The PDK used here is ASAP7 with modified .lib files: the timing, capacitance and power values were changed, while the .lef, .gds and wire RC files are unchanged. All results below are for the modified .lib, and differ from what the original PDK gives.

<file path="config.mk">
export PLATFORM = asap7
export DESIGN_NAME = skinny_sbox_share_compress
export DESIGN_NICKNAME = d
export VERILOG_FILES = /design/src/rtl/skinny_sbox_share_compress.sv
export SDC_FILE = /design/constraint.sdc
export NUM_CORES = 1
export LEC_CHECK = 0
export BC_NLDM_LIB_FILES = /design/modified/asap7sc7p5t_AO_RVT_FF_nldm_211120.lib /design/modified/asap7sc7p5t_INVBUF_RVT_FF_nldm_220122.lib /design/modified/asap7sc7p5t_OA_RVT_FF_nldm_211120.lib /design/modified/asap7sc7p5t_SIMPLE_RVT_FF_nldm_211120.lib /design/modified/asap7sc7p5t_SEQ_RVT_FF_nldm_220123.lib
export BUFFER_PORTS_ARGS = -buffer_cell BUFx4_ASAP7_75t_R
export CAP_MARGIN = 15
export CORE_UTILIZATION = 45
export CORNER = BC
export DETAILED_ROUTE_END_ITERATION = 7
export MAX_ROUTING_LAYER = M5
export PLACE_DENSITY = 0.73
export RECOVER_POWER = 100
export SLEW_MARGIN = 40
export SYNTH_ARGS = -nofsm -noshare
export SYNTH_HDL_FRONTEND = slang
export SYNTH_SLANG_ARGS = --single-unit
export TNS_END_PERCENT = 5
</file>
<file path="constraint.sdc">
# times in ps, capacitances in fF
create_clock -name clk -period 580 [get_ports clk]
set_input_delay 58 -clock clk [delete_from_list [all_inputs] [get_ports clk]]
set_output_delay 58 -clock clk [all_outputs]
set_load 0.5 [all_outputs]
</file>
<file path="src/rtl/skinny_sbox_share_compress.sv">
// Registers raw masked S-box partial terms, XOR-compresses them to 3 shares per coordinate.
// Latency 2 cycles, 1 item/cycle; elastic valid/ready, stages hold and in_ready drops under stall.
module skinny_sbox_share_compress #(
    parameter int NCOORD  = 4,
    parameter int COUNT_W = 16
) (
    input  logic                  clk,
    input  logic                  rst,
    input  logic                  in_valid,
    output logic                  in_ready,
    input  logic [18*NCOORD-1:0]  cf_terms,
    input  logic                  flush,
    input  logic                  cnt_clr,
    output logic                  out_valid,
    input  logic                  out_ready,
    output logic [NCOORD-1:0]     out_share1,
    output logic [NCOORD-1:0]     out_share2,
    output logic [NCOORD-1:0]     out_share3,
    output logic [COUNT_W-1:0]    sbox_count
);

    logic                 a_vld;
    logic                 b_vld;
    logic [18*NCOORD-1:0] terms_q;
    logic [NCOORD-1:0]    share1_q, share2_q, share3_q;
    logic [NCOORD-1:0]    share1_d, share2_d, share3_d;
    logic                 b_free;
    logic                 a_adv;
    logic                 accept;
    logic                 out_xfer;

    assign b_free    = !b_vld || out_ready;
    assign a_adv     = a_vld && b_free;
    assign in_ready  = (!a_vld || b_free) && !flush;
    assign accept    = in_valid && in_ready;
    assign out_xfer  = b_vld && out_ready;
    assign out_valid = b_vld;

    assign out_share1 = share1_q;
    assign out_share2 = share2_q;
    assign out_share3 = share3_q;

    // Compression reads only the registered terms so no glitch on cf_terms can reach a share.
    always_comb begin
        share1_d = '0;
        share2_d = '0;
        share3_d = '0;
        for (int c = 0; c < NCOORD; c++) begin
            share1_d[c] = ^{terms_q[18*c +: 3], terms_q[18*c + 9  +: 3]};
            share2_d[c] = ^{terms_q[18*c + 3 +: 3], terms_q[18*c + 12 +: 3]};
            share3_d[c] = ^{terms_q[18*c + 6 +: 3], terms_q[18*c + 15 +: 3]};
        end
    end

    always_ff @(posedge clk or posedge rst) begin
        if (rst) begin
            a_vld      <= 1'b0;
            b_vld      <= 1'b0;
            terms_q    <= '0;
            share1_q   <= '0;
            share2_q   <= '0;
            share3_q   <= '0;
            sbox_count <= '0;
        end else begin
            if (flush) begin
                a_vld <= 1'b0;
                b_vld <= 1'b0;
            end else begin
                if (accept)
                    a_vld <= 1'b1;
                else if (a_adv)
                    a_vld <= 1'b0;
                if (a_adv)
                    b_vld <= 1'b1;
                else if (out_xfer)
                    b_vld <= 1'b0;
            end
            if (accept)
                terms_q <= cf_terms;
            if (a_adv && !flush) begin
                share1_q <= share1_d;
                share2_q <= share2_d;
                share3_q <= share3_d;
            end
            // A transfer in the same cycle as a clear is intentionally dropped.
            if (cnt_clr)
                sbox_count <= '0;
            else if (out_xfer)
                sbox_count <= sbox_count + COUNT_W'(1);
        end
    end

endmodule
</file>
<file path="asap7_excerpts/config.mk">
# Excerpt of asap7/config.mk
# The design's config.mk overrides what is set with ?=.
export DONT_USE_CELLS          = *x1p*_ASAP7* *xp*_ASAP7*
export DONT_USE_CELLS          += SDF* ICG*
export PLACE_DENSITY ?= 0.60
export MIN_ROUTING_LAYER       ?= M2
export MIN_CLK_ROUTING_LAYER   ?= M4
export MAX_ROUTING_LAYER       ?= M7
</file>
<file path="asap7_excerpts/tech.lef">
# Excerpt of asap7/lef/asap7_tech_1x_201209.lef
LAYER M1
  TYPE ROUTING ;
  DIRECTION VERTICAL ;
  PITCH 0.036 ;
  WIDTH 0.018 ;
END M1
LAYER M2
  TYPE ROUTING ;
  DIRECTION HORIZONTAL ;
  WIDTH 0.018 ;
  PITCH 0.045 0.036 ;
END M2
LAYER M3
  TYPE ROUTING ;
  DIRECTION VERTICAL ;
  PITCH 0.036 ;
  WIDTH 0.018 ;
END M3
LAYER M4
  TYPE ROUTING ;
  DIRECTION HORIZONTAL ;
  PITCH 0.048 ;
  WIDTH 0.024 ;
END M4
LAYER M5
  TYPE ROUTING ;
  DIRECTION VERTICAL ;
  PITCH 0.048 ;
  WIDTH 0.024 ;
END M5
LAYER M6
  TYPE ROUTING ;
  DIRECTION HORIZONTAL ;
  PITCH 0.064 ;
  WIDTH 0.032 ;
END M6
LAYER M7
  TYPE ROUTING ;
  DIRECTION VERTICAL ;
  PITCH 0.064 ;
  WIDTH 0.032 ;
  TYPE ROUTING ;
  DIRECTION VERTICAL ;
END M7
# Excerpt of asap7/lef/asap7sc7p5t_28_R_1x_220121a.lef
SITE asap7sc7p5t
  CLASS CORE ;
  SIZE 0.054 BY 0.270 ;
END asap7sc7p5t
</file>
<file path="asap7_excerpts/setRC.tcl">
# Excerpt of asap7/setRC.tcl
# kohm/um and fF/um, for estimates until the routed wires are extracted.
set_layer_rc -layer M2 -resistance 4.62311E-02 -capacitance 1.84542E-01
set_layer_rc -layer M3 -resistance 3.63251E-02 -capacitance 1.53955E-01
set_layer_rc -layer M4 -resistance 2.03083E-02 -capacitance 1.89434E-01
set_layer_rc -layer M5 -resistance 1.93005E-02 -capacitance 1.71593E-01
set_layer_rc -layer M6 -resistance 1.18619E-02 -capacitance 1.76146E-01
set_layer_rc -layer M7 -resistance 1.25311E-02 -capacitance 1.47030E-01
set_wire_rc -signal -resistance 3.23151E-02 -capacitance 1.73323E-01
set_wire_rc -clock -resistance 5.13971E-02 -capacitance 1.44549E-01
</file>
<file path="asap7_excerpts/modified/cells.lib">
/* modified .lib: these are not the original PDK's values */
/* Excerpt of the modified library that the flow read. It holds, for a selection of cell families,
   the type with the most total area after synthesis of the first run. It also covers part of the
   worst setup path after layout of the first run. Delay tables are given for some arcs of that
   path, cut to the rows and columns near its slews and loads. Of an arc's conditions, only those
   that set its delay on the path are kept. Further tables are examples, with their first few index
   points only. All files have the units and conditions of the first. Other cells, attributes and
   tables are omitted. */
/* /design/modified/asap7sc7p5t_AO_RVT_FF_nldm_211120.lib (modified) */
library (asap7sc7p5t_AO_RVT_FF_nldm_211120) {
  delay_model : table_lookup;
  capacitive_load_unit (1,ff);
  leakage_power_unit : "1pW";
  time_unit : "1ps";
  voltage_unit : "1V";
  nom_voltage : 0.77;
  lu_table_template (delay_template_7x7_x1) {
    variable_1 : input_net_transition;
    variable_2 : total_output_net_capacitance;
  }
  cell (AO21x1_ASAP7_75t_R) {
    area : 0.08748;
    leakage_power () {
      value : 156.649;
    }
    pin (Y) {
      direction : output;
      function : "(A1 * A2) + (B)";
      timing () {
        related_pin : "A1";
        timing_sense : positive_unate;
        timing_type : combinational;
        cell_rise (delay_template_7x7_x1) {
          index_1 ("5, 10, 20");
          index_2 ("0.72, 1.44");
          values ( \
            "17.3508, 20.5516", \
            "18.5862, 21.7923", \
            "20.6317, 23.8964" \
          );
        }
      }
    }
    pin (A1) {
      direction : input;
      capacitance : 0.539407;
    }
    pin (A2) {
      direction : input;
      capacitance : 0.551731;
    }
    pin (B) {
      direction : input;
      capacitance : 0.551983;
    }
  }
}
/* /design/modified/asap7sc7p5t_INVBUF_RVT_FF_nldm_220122.lib (modified) */
library (asap7sc7p5t_INVBUF_RVT_FF_nldm_211120) {
  lu_table_template (delay_template_7x7_x1) {
    variable_1 : input_net_transition;
    variable_2 : total_output_net_capacitance;
  }
  cell (BUFx2_ASAP7_75t_R) {
    area : 0.0729;
    pin (Y) {
      direction : output;
      function : "A";
      timing () {
        related_pin : "A";
        timing_sense : positive_unate;
        timing_type : combinational;
        cell_fall (delay_template_7x7_x1) {
          index_1 ("80, 160");
          index_2 ("23.04, 46.08");
          values ( \
            "53.8871, 79.2792", \
            "63.3751, 88.7294" \
          );
        }
      }
    }
    pin (A) {
      direction : input;
      capacitance : 0.715532;
    }
  }
  cell (BUFx6f_ASAP7_75t_R) {
    area : 0.1458;
    leakage_power () {
      value : 605.358;
    }
    pin (Y) {
      direction : output;
      function : "A";
    }
    pin (A) {
      direction : input;
      capacitance : 1.65312;
    }
  }
  cell (INVx1_ASAP7_75t_R) {
    area : 0.04374;
    leakage_power () {
      value : 61.3185;
    }
    pin (Y) {
      direction : output;
      function : "!A";
      timing () {
        related_pin : "A";
        timing_sense : negative_unate;
        timing_type : combinational;
        cell_rise (delay_template_7x7_x1) {
          index_1 ("5, 10");
          index_2 ("0.72, 1.44");
          values ( \
            "5.5599, 7.67398", \
            "7.14212, 9.4742" \
          );
        }
      }
    }
    pin (A) {
      direction : input;
      capacitance : 0.615344;
    }
  }
}
/* /design/modified/asap7sc7p5t_OA_RVT_FF_nldm_211120.lib (modified) */
library (asap7sc7p5t_OA_RVT_FF_nldm_211120) {
  lu_table_template (delay_template_7x7_x1) {
    variable_1 : input_net_transition;
    variable_2 : total_output_net_capacitance;
  }
  power_lut_template (power_template_7x7_x1) {
    variable_1 : input_transition_time;
    variable_2 : total_output_net_capacitance;
  }
  cell (OA21x2_ASAP7_75t_R) {
    area : 0.10206;
    leakage_power () {
      value : 216.659;
    }
    pin (Y) {
      direction : output;
      function : "(A1 * B) + (A2 * B)";
      timing () {
        related_pin : "B";
        timing_sense : positive_unate;
        timing_type : combinational;
        when : "(A1 * !A2)";
        cell_rise (delay_template_7x7_x1) {
          index_1 ("40, 80");
          index_2 ("1.44, 2.88");
          values ( \
            "27.3584, 30.6496", \
            "32.4023, 35.7598" \
          );
        }
      }
      internal_power () {
        related_pin : "B";
        when : "(!A1 * A2)";
        rise_power (power_template_7x7_x1) {
          index_1 ("5, 10, 20");
          index_2 ("1.44, 2.88");
          values ( \
            "0.179091, 0.187379", \
            "0.174225, 0.181962", \
            "0.170302, 0.175839" \
          );
        }
      }
    }
    pin (A1) {
      direction : input;
      capacitance : 0.704927;
    }
    pin (A2) {
      direction : input;
      capacitance : 0.739279;
    }
    pin (B) {
      direction : input;
      capacitance : 0.725406;
    }
  }
}
/* /design/modified/asap7sc7p5t_SIMPLE_RVT_FF_nldm_211120.lib (modified) */
library (asap7sc7p5t_SIMPLE_RVT_FF_nldm_250407) {
  lu_table_template (delay_template_7x7) {
    variable_1 : input_net_transition;
    variable_2 : total_output_net_capacitance;
  }
  power_lut_template (power_template_7x7) {
    variable_1 : input_transition_time;
    variable_2 : total_output_net_capacitance;
  }
  cell (AND3x1_ASAP7_75t_R) {
    area : 0.08748;
    cell_leakage_power : 125.096;
    leakage_power () {
      value : 125.096;
    }
    pin (Y) {
      direction : output;
      function : "(A * B * C)";
      timing () {
        related_pin : "A";
        timing_sense : positive_unate;
        timing_type : combinational;
        cell_rise (delay_template_7x7) {
          index_1 ("5, 10");
          index_2 ("0.72, 1.44");
          values ( \
            "21.9671, 25.5373", \
            "23.7184, 27.2688" \
          );
        }
      }
    }
    pin (A) {
      direction : input;
      capacitance : 0.705588;
    }
    pin (B) {
      direction : input;
      capacitance : 0.661443;
    }
    pin (C) {
      direction : input;
      capacitance : 0.69705;
    }
  }
  cell (NAND2x1_ASAP7_75t_R) {
    area : 0.08748;
    cell_leakage_power : 160.65;
    leakage_power () {
      value : 160.65;
    }
    pin (Y) {
      direction : output;
      function : "(!A) + (!B)";
      timing () {
        related_pin : "B";
        timing_sense : negative_unate;
        timing_type : combinational;
        cell_rise (delay_template_7x7) {
          index_1 ("40, 80, 160");
          index_2 ("0.72, 1.44");
          values ( \
            "21.8607, 27.8636", \
            "29.9293, 37.8335", \
            "42.3984, 52.5677" \
          );
        }
      }
    }
    pin (A) {
      direction : input;
      capacitance : 1.33794;
    }
    pin (B) {
      direction : input;
      capacitance : 1.33988;
    }
  }
  cell (NOR2x1_ASAP7_75t_R) {
    area : 0.08748;
    cell_leakage_power : 72.4792;
    leakage_power () {
      value : 72.4792;
    }
    pin (Y) {
      direction : output;
      function : "(!A * !B)";
    }
    pin (A) {
      direction : input;
      capacitance : 1.07855;
    }
    pin (B) {
      direction : input;
      capacitance : 1.09315;
    }
  }
  cell (NOR3x1_ASAP7_75t_R) {
    area : 0.16038;
    pin (Y) {
      direction : output;
      function : "(!A * !B * !C)";
      timing () {
        related_pin : "A";
        timing_sense : negative_unate;
        timing_type : combinational;
        cell_fall (delay_template_7x7) {
          index_1 ("40, 80");
          index_2 ("0.72, 1.44, 2.88");
          values ( \
            "18.7195, 23.5724, 31.5336", \
            "24.0669, 30.3291, 40.5958" \
          );
        }
      }
    }
    pin (A) {
      direction : input;
      capacitance : 1.42088;
    }
    pin (B) {
      direction : input;
      capacitance : 1.38253;
    }
    pin (C) {
      direction : input;
      capacitance : 1.34363;
    }
  }
  cell (OR3x1_ASAP7_75t_R) {
    area : 0.08748;
    pin (Y) {
      direction : output;
      function : "(A) + (B) + (C)";
      timing () {
        related_pin : "C";
        timing_sense : positive_unate;
        timing_type : combinational;
        cell_fall (delay_template_7x7) {
          index_1 ("40, 80, 160");
          index_2 ("11.52, 23.04, 46.08");
          values ( \
            "53.1461, 79.8719, 133.097", \
            "57.6517, 84.5071, 137.781", \
            "65.1403, 92.0723, 145.468" \
          );
        }
      }
    }
    pin (A) {
      direction : input;
      capacitance : 0.679843;
    }
    pin (B) {
      direction : input;
      capacitance : 0.637714;
    }
    pin (C) {
      direction : input;
      capacitance : 0.672119;
    }
  }
  cell (OR5x1_ASAP7_75t_R) {
    area : 0.11664;
    cell_leakage_power : 130.684;
    leakage_power () {
      value : 130.684;
    }
    pin (Y) {
      direction : output;
      function : "(A) + (B) + (C) + (D) + (E)";
    }
    pin (A) {
      direction : input;
      capacitance : 0.590034;
    }
    pin (B) {
      direction : input;
      capacitance : 0.543377;
    }
    pin (C) {
      direction : input;
      capacitance : 0.541293;
    }
    pin (D) {
      direction : input;
      capacitance : 0.541715;
    }
    pin (E) {
      direction : input;
      capacitance : 0.584115;
    }
  }
  cell (TIEHIx1_ASAP7_75t_R) {
    area : 0.04374;
    cell_leakage_power : 1.28862;
    leakage_power () {
      value : 1.28862;
    }
    pin (H) {
      direction : output;
      function : "1";
    }
  }
  cell (XNOR2x2_ASAP7_75t_R) {
    area : 0.16038;
    cell_leakage_power : 217.655;
    leakage_power () {
      value : 217.655;
    }
    pin (Y) {
      direction : output;
      function : "(A * B) + (!A * !B)";
      timing () {
        related_pin : "A";
        timing_sense : non_unate;
        timing_type : combinational;
        cell_rise (delay_template_7x7) {
          index_1 ("5, 10, 20");
          index_2 ("1.44, 2.88, 5.76");
          values ( \
            "23.4309, 25.9931, 30.5931", \
            "24.7365, 27.3048, 31.9001", \
            "27.0216, 29.5866, 34.1938" \
          );
        }
      }
      internal_power () {
        related_pin : "B";
        rise_power (power_template_7x7) {
          index_1 ("5, 10");
          index_2 ("1.44, 2.88");
          values ( \
            "1.16595, 1.18435", \
            "1.15481, 1.17211" \
          );
        }
      }
    }
    pin (A) {
      direction : input;
      capacitance : 1.32033;
    }
    pin (B) {
      direction : input;
      capacitance : 1.23749;
    }
  }
}
/* /design/modified/asap7sc7p5t_SEQ_RVT_FF_nldm_220123.lib (modified) */
library (asap7sc7p5t_SEQ_RVT_FF_nldm_220123) {
  lu_table_template (delay_template_7x7) {
    variable_1 : input_net_transition;
    variable_2 : total_output_net_capacitance;
  }
  power_lut_template (passive_power_template_7x1) {
    variable_1 : input_transition_time;
  }
  cell (DFFASRHQNx1_ASAP7_75t_R) {
    area : 0.37908;
    leakage_power () {
      value : 461.424;
    }
    pin (QN) {
      direction : output;
      function : "IQN";
      timing () {
        related_pin : "CLK";
        timing_sense : non_unate;
        timing_type : rising_edge;
        cell_rise (delay_template_7x7) {
          index_1 ("10, 20, 40");
          index_2 ("5.76, 11.52");
          values ( \
            "58.6596, 75.4896", \
            "61.4245, 78.2482", \
            "65.4307, 82.2475" \
          );
        }
      }
    }
    pin (CLK) {
      direction : input;
      capacitance : 0.508184;
      internal_power () {
        when : "(!D * !RESETN * !SETN * !QN)";
        rise_power (passive_power_template_7x1) {
          index_1 ("5, 10, 20");
          values ( \
            "0.3345, 0.32966, 0.324972" \
          );
        }
      }
    }
    pin (D) {
      direction : input;
      capacitance : 0.629663;
    }
    pin (RESETN) {
      direction : input;
      capacitance : 0.810938;
    }
    pin (SETN) {
      direction : input;
      capacitance : 1.1761;
    }
    ff (IQN,IQNN) {
      clear : "!SETN";
      clocked_on : "CLK";
      next_state : "!D";
      preset : "!RESETN";
    }
  }
}
</file>
# results with the modified .lib
; The excerpt's cells in the synthesized netlist of the first run
[synth_cell_usage]
columns = lib_cell, n, area_um2
row1 = DFFASRHQNx1, 102, 38.666
row2 = OA21x2, 87, 8.879
row3 = XNOR2x2, 51, 8.179
row4 = NAND2x1, 86, 7.523
row5 = BUFx6f, 15, 2.187
row6 = INVx1, 35, 1.531
row7 = OR5x1, 8, 0.933
row8 = AND3x1, 10, 0.875
row9 = NOR2x1, 8, 0.700
row10 = AO21x1, 4, 0.350
row11 = OR3x1, 4, 0.350
row12 = BUFx2, 3, 0.219
row13 = NOR3x1, 1, 0.160
row14 = TIEHIx1, 1, 0.044
row15 = other types (17), 48, 6.094
row16 = total, 463, 76.691

; Cell delays on the worst setup path of the routed design of the first run
; With extracted wires. A load is pins plus wire; the timer also models wire resistance, so a delay can differ from the table's value at that load.
[layout_launch]
path_type = reg-to-reg
launch_clock_arrival_ps = 47.0
[layout_path_arcs]
columns = lib_cell, arc, edge_in_out, wire_delay_in_ps, in_slew_ps, fanout, load_cap_fF, cell_delay_ps
row1 = DFFASRHQNx1, CLK -> QN, rise -> rise, 0.0, 20.1, 10, 8.67, 69.4
row2 = NOR3x1, A -> Y, rise -> fall, 0.7, 63.9, 3, 2.76, 36.1
row3 = OR3x1, C -> Y, fall -> fall, 0.2, 42.0, 19, 21.20, 73.3
row4 = BUFx2, A -> Y, fall -> fall, 3.5, 116.6, 31, 36.51, 56.9
row5 = BUFx2, A -> Y, fall -> fall, 26.0, 127.2, 36, 41.05, 74.7
row6 = NAND2x1, B -> Y, fall -> rise, 12.5, 115.6, 1, 0.97, 38.5
row7 = OA21x2, B -> Y, rise -> rise, 0.1, 42.5, 1, 0.77, 26.1
[layout_path_end]
arrival_time_ps = 465.1
required_ps = 614.1
setup_slack_ps = 149.0

# results with the modified .lib
==> results by group, run 1 <==
Floorplan
  • I/O pins: 108
  • Area of the die: 227 µm²
  • Site Rows: 48
  • Initial Utilization: 45.5%
  • Core Box Area: 169 µm²
  • Die Wd: 15.1 µm
  • Die Height: 15.1 µm

Synth
  • Post-synth ARST share: 100%
  • Post-synth top area cell: DFFASRHQNx1
  • Complex-gate fraction of the synthesized area: 13.6%
  • XOR/XNOR share of the synthesized area: 13.2%
  • Synth top area share: 50.4%
  • Register area share after synthesis: 50.4%
  • Adder-Cell Fraction of Synth Area: 0%
  • Flops & latches, synth: 102
  • Synth warnings: 1
  • Area contributors post-synth: DFFASRHQNx1 50%, OA21x2 12%, XNOR2x2 11%
  • Mapped Avg Cell Area: 0.166 µm²
  • Largest family of logic cells by synthesized area: simple AND/OR/NAND/NOR gates
  • Top FF cell, synth: DFFASRHQNx1
  • Synthesized instance count: 463
  • Unique masters post-synth: 31
  • Post-Syn Area: 76.7 µm²
  • Simple-Gate Fraction of Synth Area: 16.8%

Timing
  • Fmax achieved: 2.32 GHz
  • Min Clock Period, post-route: 431 ps
  • Slew Limit Headroom: -3.52%
  • Tcrit/Tclk final: 74.3%
  • Hold_ws: 19.9 ps
  • Final setup vio count: 0
  • Max-slew violation count: 47
  • RSZ-0062 raised after global routing: false
  • TNS Setup: 0 ps
  • Skew final: 3.22 ps
  • Slew @ Worst Pin: 331 ps
  • Final hold violations: 0

Detailed routing
  • Drt first pass iters: 3
  • ANT nets after route: 0
  • WL final: 1.33 mm
  • DRC viols: 0
  • Initial DRC Count: 105
  • Routed vias/inst: 6.13
  • Vias: 4698
  • DR WL/cell: 1.73 µm

CTS
  • CTS tree: built
  • CTS sink cnt: 102
  • Root Buffer: BUFx4
  • CTS H-tree lvls: 3
  • CTS Buffer Depth: 2
  • # resized after CTS: 0
  • Total CTS buffers: 9
  • Worst skew pair latency: 48 ps
  • Cts hold-fix bufs: 0
  • Post-CTS Setup Inserts: 0
  • Worst-path clk slew: 21 ps

Power and ir drop
  • Pleak: 102 nW
  • Sw frac: 28.9%
  • NetSw: 0.222 mW
  • Logic pwr share: 36.5%
  • Power per cell area: 8200 mW/mm²
  • Clock power frac: 21.7%
  • Worst VDD drop: 0.00219 V
  • Register share of total power: 41.7%
  • Cell Int Power: 0.548 mW

Global route
  • Vias in the first global route: 4665
  • Gr usage total: 9.72%
  • First-pass GRT wire length: 2.19 mm
  • Largest net degree at the start of global routing: 85
  • Grt total ovfl: 0

Layout
  • Layout area overhead: 22.5%
  • Fill cells: 892
  • Final Core Density: 55.7%
  • Ratio of cells with drive above 1 in the final layout: 43.8%
  • FF+latch area: 38.7 µm²
  • Diode count: 0
  • Final #Nets: 745
  • Fin area: 94.0 µm²
  • Multi-input logic area: 33.4 µm²

Status
  • Failing checks: max-slew violations
  • Outcome: finished with violations

Worst hold path
  • Hold Path Class: primary input to flop
  • HP Start: cnt_clr

Worst setup path
  • R2R Path Start: out_valid
  • Setup CP Type: flop to flop
  • Critical Path Sink: terms_q[5]
  • Crit path DAT: 465 ps
  • Crit-path max FO: 36
  • R2r worst-path depth: 6
  • Reg2Reg Capture Point: terms_q[5]
  • Reg2reg setup slack: 149 ps
  • CP required: 614 ps
  • CP endpoint kind: flop
  • CP startpoint kind: flop
  • CP startpoint: out_valid

Placement
  • Cell Area, Placed: 92.3 µm²
  • Routability cong.: 0.658
  • DPL Wire Length: 991 µm
  • Number of port buffers: 107

Job
  • Max-cap viol count: 0
synth_stat cells (2+ instances only):
cell,number
DFFASRHQNx1,102
OR4x1,3
OR2x2,5
XOR2x2,12
BUFx3,3
AND3x1,10
NAND2x1,86
OR5x1,8
BUFx2,3
BUFx6f,15
OAI21x1,4
OR3x1,4
OA21x2,87
INVx1,35
AND5x1,2
AO21x1,4
AND4x1,5
OR4x2,3
AND2x2,3
XNOR2x2,51
NOR2x1,8
kinds of logic (layout without fill, tap and decap cells):
kind of cell           count (synthesis)  in the layout
XOR/XNOR                              63             63
AND/OR/NAND/NOR                      140            140
other                                  1            102
flip-flops                           102            102
buffers and inverters                 58            165
AO/OA/AOI/OAI                         99             99
area by class of cell:
class / count / area share, %
Tap cell: 96 / 2.98
Tie cell: 102 / 4.75
Clock inverter: 3 / 0.233
Inverter: 36 / 1.68
Clock buffer: 12 / 1.51
Sequential cell: 102 / 41.1
Multi-Input combinational cell: 302 / 35.5
Timing Repair Buffer: 114 / 12.2
worst max-delay path, cell delays in order (launching register included):
cell	delay, ps
DFFASRHQNx1	69
NOR3x1	36
OR3x1	73
BUFx2	57
BUFx2	75
NAND2x1	39
OA21x2	26
layer usage:
| layer | track usage [%] | vias to the layer above | routed length (µm) |
|---|---|---|---|
| M7 | - | - | 0 |
| M6 | - | 0 | 0 |
| M3 | 14.6 | 221 | 657 |
| M1 | - | 1809 | - |
| M2 | 16.5 | 2597 | 505 |
| M4 | 2.51 | 71 | 103 |
| M5 | 3.17 | 0 | 63 |
power by group through the flow:
| stage | combinational, mW | sequential [mW] | clock (mW) |
|---|---|---|---|
| 6_report | 0.281 | 0.321 | 0.167 |
| 5_1_grt | 0.293 | 0.324 | 0.178 |
| 4_1_cts | 0.285 | 0.321 | 0.170 |
| 3_5_place_dp | 0.283 | 0.328 | 0 |
| 3_3_place_gp | 0.282 | 0.327 | 0 |
| 2_1_floorplan | 0.217 | 0.325 | 0 |
sequential cells by signal, summed over array words and instances, names as in the netlist:
register    flops
a_vld           1
out_share1      4
out_share2      4
out_share3      4
out_valid       1
sbox_count     16
terms_q        72
stage by stage:
step / total power, mW / setup slack [ps] / cells
after detailed placement: 0.611 / 237 / 748
after global placement: 0.609 / 239 / 748
after global routing: 0.795 / 140 / 767
after floorplan: 0.543 / 317 / 564
after CTS: 0.776 / 232 / 763
final: 0.770 / 149 / 767
worst min path at each step:
| stage | cells past startpoint | end | slack, ps |
|---|---|---|---|
| CTS | 2 | sbox_count[13] | 18 |
| floorplan | 1 | sbox_count[13] | 52 |
| finish | 2 | sbox_count[13] | 20 |
| global placement | 1 | sbox_count[13] | 55 |
| detailed placement | 1 | sbox_count[13] | 56 |
| global route | 2 | sbox_count[13] | 16 |
layout by cell type (no fill, tap or decap), types with 10 or more instances in the layout:
master | netlist | final
BUFx4 | 0 | 116
DFFASRHQNx1 | 102 | 102
TIEHIx1 | 1 | 102
OA21x2 | 87 | 87
NAND2x1 | 86 | 86
XNOR2x2 | 51 | 51
INVx1 | 35 | 37
XOR2x2 | 12 | 12
AND3x1 | 10 | 10
Power figures use the tool's default switching activity.
==> inputs of run 2 (changes only) <==
==> constraint.sdc (replaced) <==
# times in ps, capacitances in fF
create_clock -name clk -period 410 [get_ports clk]
set_input_delay 41 -clock clk [delete_from_list [all_inputs] [get_ports clk]]
set_output_delay 41 -clock clk [all_outputs]
set_load 0.5 [all_outputs]
# results with the modified .lib
==> results by group, run 2 (same netlist as run 1, synthesis figures left out) <==
Placement
  • Placed instance count: 750 (+0.27%)
  • DPL Wire Length: 1.00 mm (+1.1%)
  • Number of port buffers: 107 (unchanged)
  • Cell Area, Placed: 92.5 µm² (+0.25%)
  • Routability cong.: 0.625 (-5.1%)

Timing
  • Final setup vio count: 0 (unchanged)
  • Min Clock Period, post-route: 349 ps (-82.1 ps)
  • Slew @ Worst Pin: 252 ps (-79.7 ps)
  • Slew Limit Headroom: 21.4% (+25 points)
  • Max-slew violation count: 0 (-100%)
  • RSZ-0062 raised after global routing: false
  • Skew final: 3.92 ps (+0.696 ps)
  • Fmax achieved: 2.87 GHz (+24%)
  • Final hold violations: 0 (unchanged)
  • Tcrit/Tclk final: 85.1% (+11 points)
  • TNS Setup: 0 ps (unchanged)

CTS
  • CTS tree: built
  • Total CTS buffers: 9 (unchanged)
  • CTS Buffer Depth: 2 (unchanged)
  • Post-CTS Setup Inserts: 0 (unchanged)
  • Worst skew pair latency: 48 ps (about the same)
  • CTS sink cnt: 102 (unchanged)
  • Worst-path clk slew: 20 ps (about the same)
  • CTS H-tree lvls: 3 (unchanged)
  • Root Buffer: BUFx4

Detailed routing
  • Initial DRC Count: 81 (-23%)
  • Routed vias/inst: 6.14 (+0.29%)
  • Drt first pass iters: 2 (-1)
  • WL final: 1.33 mm (-0.23%)
  • Vias: 4730 (+0.68%)
  • ANT nets after route: 0 (unchanged)
  • DR WL/cell: 1.72 µm (-0.61%)
  • DRC viols: 0 (unchanged)

Layout
  • Final #Nets: 748 (+0.40%)
  • Ratio of cells with drive above 1 in the final layout: 44.1% (+0.25 points)
  • Final Core Density: 55.8% (+0.095 points)
  • Biggest registers after layout: terms_q x72, sbox_count x16
  • Fin area: 94.1 µm² (+0.17%)
  • Layout area overhead: 22.7%
  • Commonest non-fill, non-tap cell in the layout: BUFx4
  • Non-filler cells, final: 770 (+0.39%)
  • Reg with most FFs: terms_q
  • Max reg flops: 72 (unchanged)
  • Diode count: 0 (unchanged)
  • Commonest cells after routing, fill and taps aside: 116 x BUFx4, 102 x DFFASRHQNx1, 102 x TIEHIx1

Job
  • Max-cap viol count: 0 (unchanged)

Global route
  • Grt total ovfl: 0 (unchanged)
  • First-pass GRT wire length: 2.19 mm (about the same)
  • Largest net degree at the start of global routing: 59 (-31%)
  • Gr usage total: 9.65% (-0.067 points)
  • Vias in the first global route: 4623 (-0.90%)

Floorplan
  • Site Rows: 48 (unchanged)
  • Initial Utilization: 45.5% (unchanged)
  • Core Box Area: 169 µm² (unchanged)
  • Die Height: 15.1 µm (unchanged)
  • Area of the die: 227 µm² (unchanged)
  • I/O pins: 108 (unchanged)
  • Die Wd: 15.1 µm (unchanged)

Power and ir drop
  • Pleak: 103 nW (+0.31%)
  • Worst VDD drop: 0.00292 V (+33%)
  • Power per cell area: 11300 mW/mm² (+38%)
  • Tot Pwr: 1.07 mW (+39%)

Worst setup path
  • R2R Path Start: out_valid
  • Crit-path max FO: 56 (+56%)
  • Reg2reg setup slack: 61 ps (-88 ps)
  • Crit path DAT: 384 ps (-81 ps)
  • Reg2Reg Capture Point: terms_q[44]
  • R2r worst-path depth: 5 (-1)
  • CP startpoint: out_valid
  • CP endpoint kind: flop
  • Critical Path Sink: terms_q[44]
  • Setup CP Type: flop to flop
  • CP required: 445 ps (-169 ps)
  • CP startpoint kind: flop

Worst hold path
  • HP Start: cnt_clr
  • Hold Path Class: primary input to flop

Status
  • Outcome: finished, final reports clean
-- run 2: cell count changes in the layout (fill, tap and decap cells not counted) --
cell    change
BUFx2       +2
AND2x2      -1
AND2x4      +1
BUFx8       -1
INVx1       +1
INVx3       +1
OR3x1       -1
OR3x2       +1
-- run 2: worst min-delay path by stage --
stage / cells past startpoint / to / slack, ps
6_report: 2 / sbox_count[13] / 4
2_1_floorplan: 1 / sbox_count[13] / 37
5_1_grt: 2 / sbox_count[13] / 1
3_5_place_dp: 1 / sbox_count[13] / 56
3_3_place_gp: 1 / sbox_count[13] / 55
4_1_cts: 2 / sbox_count[13] / 2
-- run 2: critical path, stage by stage, from the launching register on --
cell	delay, ps
DFFASRHQNx1	69
NOR3x1	37
OR3x2	84
BUFx2	64
NAND2x1	29
OA21x2	25
-- run 2: final cells by class --
type                       instances  area [µm²]
timing repair buffer             117        11.7
tap                               96        2.80
clock buffer                      10        1.09
fill                             889        74.5
multi-input combinational        302        33.5
sequential                       102        38.7
inverter                          36        1.57
clock inverter                     5       0.335
tie                              102        4.46
-- run 2: metrics by stage --
step | worst slack, ps | hold WS [ps]
6_report | 61.1 | 4.08
4_1_cts | 104 | 2.04
3_5_place_dp | 108 | 56.0
5_1_grt | 51.4 | 1.31
3_3_place_gp | 112 | 55.0
2_1_floorplan | 164 | 37.3
-- run 2: routing by layer --
layer	vias to the layer above	GRT usage (%)	wire length (µm)
M7	-	-	0
M6	0	-	0
M5	0	2.97	60
M4	69	2.23	107
M3	255	14.6	657
M2	2591	16.7	501
M1	1815	-	-
-- run 2: what timing repair did --
item / 4_1_cts / 5_1_grt
hold buffers: 0 / 1
resized for setup: 0 / 0
hold endpoints to repair: 0 / 2
-- run 2: power breakdown --
group | leakage, nW | switching (mW) | internal, mW
logic | 70.8 | 0.133 | 0.268
registers | 29.4 | 0.0590 | 0.395
clock network | 2.34 | 0.122 | 0.0902
==> inputs of run 3 (changes only) <==
--- a/config.mk
+++ b/config.mk
@@ -7,14 +7,12 @@
 export LEC_CHECK = 0
 export BC_NLDM_LIB_FILES = /design/modified/asap7sc7p5t_AO_RVT_FF_nldm_211120.lib /design/modified/asap7sc7p5t_INVBUF_RVT_FF_nldm_220122.lib /design/modified/asap7sc7p5t_OA_RVT_FF_nldm_211120.lib /design/modified/asap7sc7p5t_SIMPLE_RVT_FF_nldm_211120.lib /design/modified/asap7sc7p5t_SEQ_RVT_FF_nldm_220123.lib
 export BUFFER_PORTS_ARGS = -buffer_cell BUFx4_ASAP7_75t_R
-export CAP_MARGIN = 15
 export CORE_UTILIZATION = 45
 export CORNER = BC
 export DETAILED_ROUTE_END_ITERATION = 7
 export MAX_ROUTING_LAYER = M5
 export PLACE_DENSITY = 0.73
 export RECOVER_POWER = 100
-export SLEW_MARGIN = 40
 export SYNTH_ARGS = -nofsm -noshare
 export SYNTH_HDL_FRONTEND = slang
 export SYNTH_SLANG_ARGS = --single-unit
==> constraint.sdc (replaced) <==
# times in ps, capacitances in fF
create_clock -name clk -period 340 [get_ports clk]
set_input_delay 34 -clock clk [delete_from_list [all_inputs] [get_ports clk]]
set_output_delay 34 -clock clk [all_outputs]
set_load 0.5 [all_outputs]
# results with the modified .lib
==> results by group, run 3 (same netlist as run 1, synthesis figures left out) <==
CTS
  • CTS tree: built
  • Total CTS buffers: 9 (unchanged)
  • # resized after CTS: 0 (unchanged)
  • Worst skew pair latency: 49 ps (about the same)
  • Post-CTS Setup Inserts: 0 (unchanged)
  • Worst-path clk slew: 22 ps (+2 ps)
  • CTS H-tree lvls: 3 (unchanged)
  • CTS Buffer Depth: 2 (unchanged)
  • Root Buffer: BUFx4
  • CTS sink cnt: 102 (unchanged)

Layout
  • Diode count: 0 (unchanged)
  • Commonest non-fill, non-tap cell in the layout: BUFx4
  • Biggest registers after layout: terms_q x72, sbox_count x16
  • Ratio of cells with drive above 1 in the final layout: 44.1% (+0.065 points)
  • Commonest cells after routing, fill and taps aside: 116 x BUFx4, 102 x DFFASRHQNx1, 102 x TIEHIx1
  • Final #Nets: 746 (-0.27%)
  • Fin area: 94.6 µm² (+0.50%)
  • Reg with most FFs: terms_q
  • Layout area overhead: 23.3%
  • Max reg flops: 72 (unchanged)
  • Final Core Density: 56.1% (+0.28 points)

Global route
  • Vias in the first global route: 4672 (+1.1%)
  • Gr usage total: 9.74% (+0.084 points)
  • First-pass GRT wire length: 2.21 mm (+0.77%)
  • Grt total ovfl: 0 (unchanged)
  • Largest net degree at the start of global routing: 47 (-20%)

Worst setup path
  • Reg2reg setup slack: 44 ps (-17 ps)
  • Crit-path max FO: 28 (-50%)
  • CP bufs+invs: 1 (unchanged)
  • CP Cell Sequence: NOR3x1, OR3x1, BUFx3, NAND2x1, OA21x2
  • R2R Path Start: out_valid
  • CP endpoint kind: flop
  • CP startpoint: out_valid
  • CP required: 374 ps (-71 ps)
  • Critical path's largest stage delay: 69 ps (-15 ps)
  • Setup CP Type: flop to flop
  • Crit path DAT: 330 ps (-54 ps)
  • Largest delay share family, worst path: simple AND/OR/NAND/NOR gates
  • CP startpoint kind: flop
  • CP max stage cell: DFFASRHQNx1

Detailed routing
  • Initial DRC Count: 136 (+68%)
  • Vias: 4741 (+0.23%)
  • WL final: 1.34 mm (+0.60%)
  • DR WL/cell: 1.74 µm (+0.73%)
  • ANT nets after route: 0 (unchanged)
  • Routed vias/inst: 6.17 (+0.36%)
  • DRC viols: 0 (unchanged)
  • Drt first pass iters: 4 (+2)

Timing
  • Skew final: 3.99 ps (+0.0767 ps)
  • TNS Setup: 0 ps (unchanged)
  • Slew @ Worst Pin: 302 ps (+50.4 ps)
  • Min Clock Period, post-route: 296 ps (-53.1 ps)
  • Setup slack after layout: 44.2 ps (-16.9 ps)
  • RSZ-0062 raised after global routing: false
  • Tcrit/Tclk final: 87.0% (+1.9 points)
  • Max-slew violation count: 0 (unchanged)
  • Final hold violations: 0 (unchanged)
  • Fmax achieved: 3.38 GHz (+18%)
  • Slew Limit Headroom: 5.66% (-16 points)
  • Final setup vio count: 0 (unchanged)

Placement
  • Place WS: 71.3 ps (-36.3 ps)
  • DPL Wire Length: 1.03 mm (+3.2%)
  • Routability cong.: 0.661 (+5.9%)
  • Cell Area, Placed: 92.7 µm² (+0.25%)
  • Number of port buffers: 107 (unchanged)

Floorplan
  • Die Height: 15.1 µm (unchanged)
  • Die Wd: 15.1 µm (unchanged)
  • Area of the die: 227 µm² (unchanged)
  • I/O pins: 108 (unchanged)
  • Core Box Area: 169 µm² (unchanged)
  • Site Rows: 48 (unchanged)
  • Initial Utilization: 45.5% (unchanged)

Power and ir drop
  • Pleak: 103 nW (+0.70%)
  • Worst VDD drop: 0.00393 V (+35%)
  • Power per cell area: 14000 mW/mm² (+23%)

Worst hold path
  • HP Start: cf_terms[44]
  • Hold Path Class: primary input to flop

Job
  • Max-cap viol count: 0 (unchanged)

Status
  • Outcome: finished, final reports clean
[run 3: layout make-up]
class,count,area [µm²]
tie,102,4.46
sequential,102,38.7
multi-input combinational,302,33.5
clock buffer,11,1.24
fill,858,74.1
inverter,36,1.57
timing repair buffer,115,11.7
clock inverter,5,0.714
tap,96,2.80
[run 3: worst paths after layout]
| check | endpoint | depth (start not counted) |
|---|---|---|
| min reg2reg | sbox_count[13] | 1 |
| min in group asynchronous | terms_q[38] | 2 |
| max reg2reg | terms_q[69] | 5 |
| max in group asynchronous | sbox_count[0] | 3 |
| min | terms_q[44] | 2 |
| max | terms_q[69] | 5 |
[run 3: layer usage]
metal	up-vias	global-route usage, %	routed length [µm]
M6	0	-	0
M4	66	2.14	104
M5	0	3.13	62
M1	1812	-	-
M2	2617	16.6	505
M7	-	-	0
M3	246	14.8	663
[run 3: worst register-to-register path: stages (launching register included)]
cell	delay, ps
DFFASRHQNx1	69
NOR3x1	37
OR3x1	59
BUFx3	48
NAND2x1	44
OA21x2	25
[run 3: repair_timing]
item,CTS,global route
endpoints found under the setup margin,0,0
hold buffers,1,0
hold endpoints to repair,1,0
[run 3: power by group]
| part | internal, mW | total [mW] | leakage, nW | switching, mW |
|---|---|---|---|---|
| sequential | 0.476 | 0.548 | 29.4 | 0.0712 |
| clock | 0.129 | 0.290 | 2.98 | 0.161 |
| combinational | 0.322 | 0.483 | 70.9 | 0.161 |
| total | 0.928 | 1.32 | 103 | 0.393 |
[run 3: metrics by stage]
step	std cells	hold WS, ps	power, mW
after floorplan	564	30.3	0.925
after global placement	752	49.1	1.04
after detailed placement	752	49.4	1.04
after CTS	769	3.28	1.33
after global routing	769	1.47	1.36
final	769	5.10	1.32
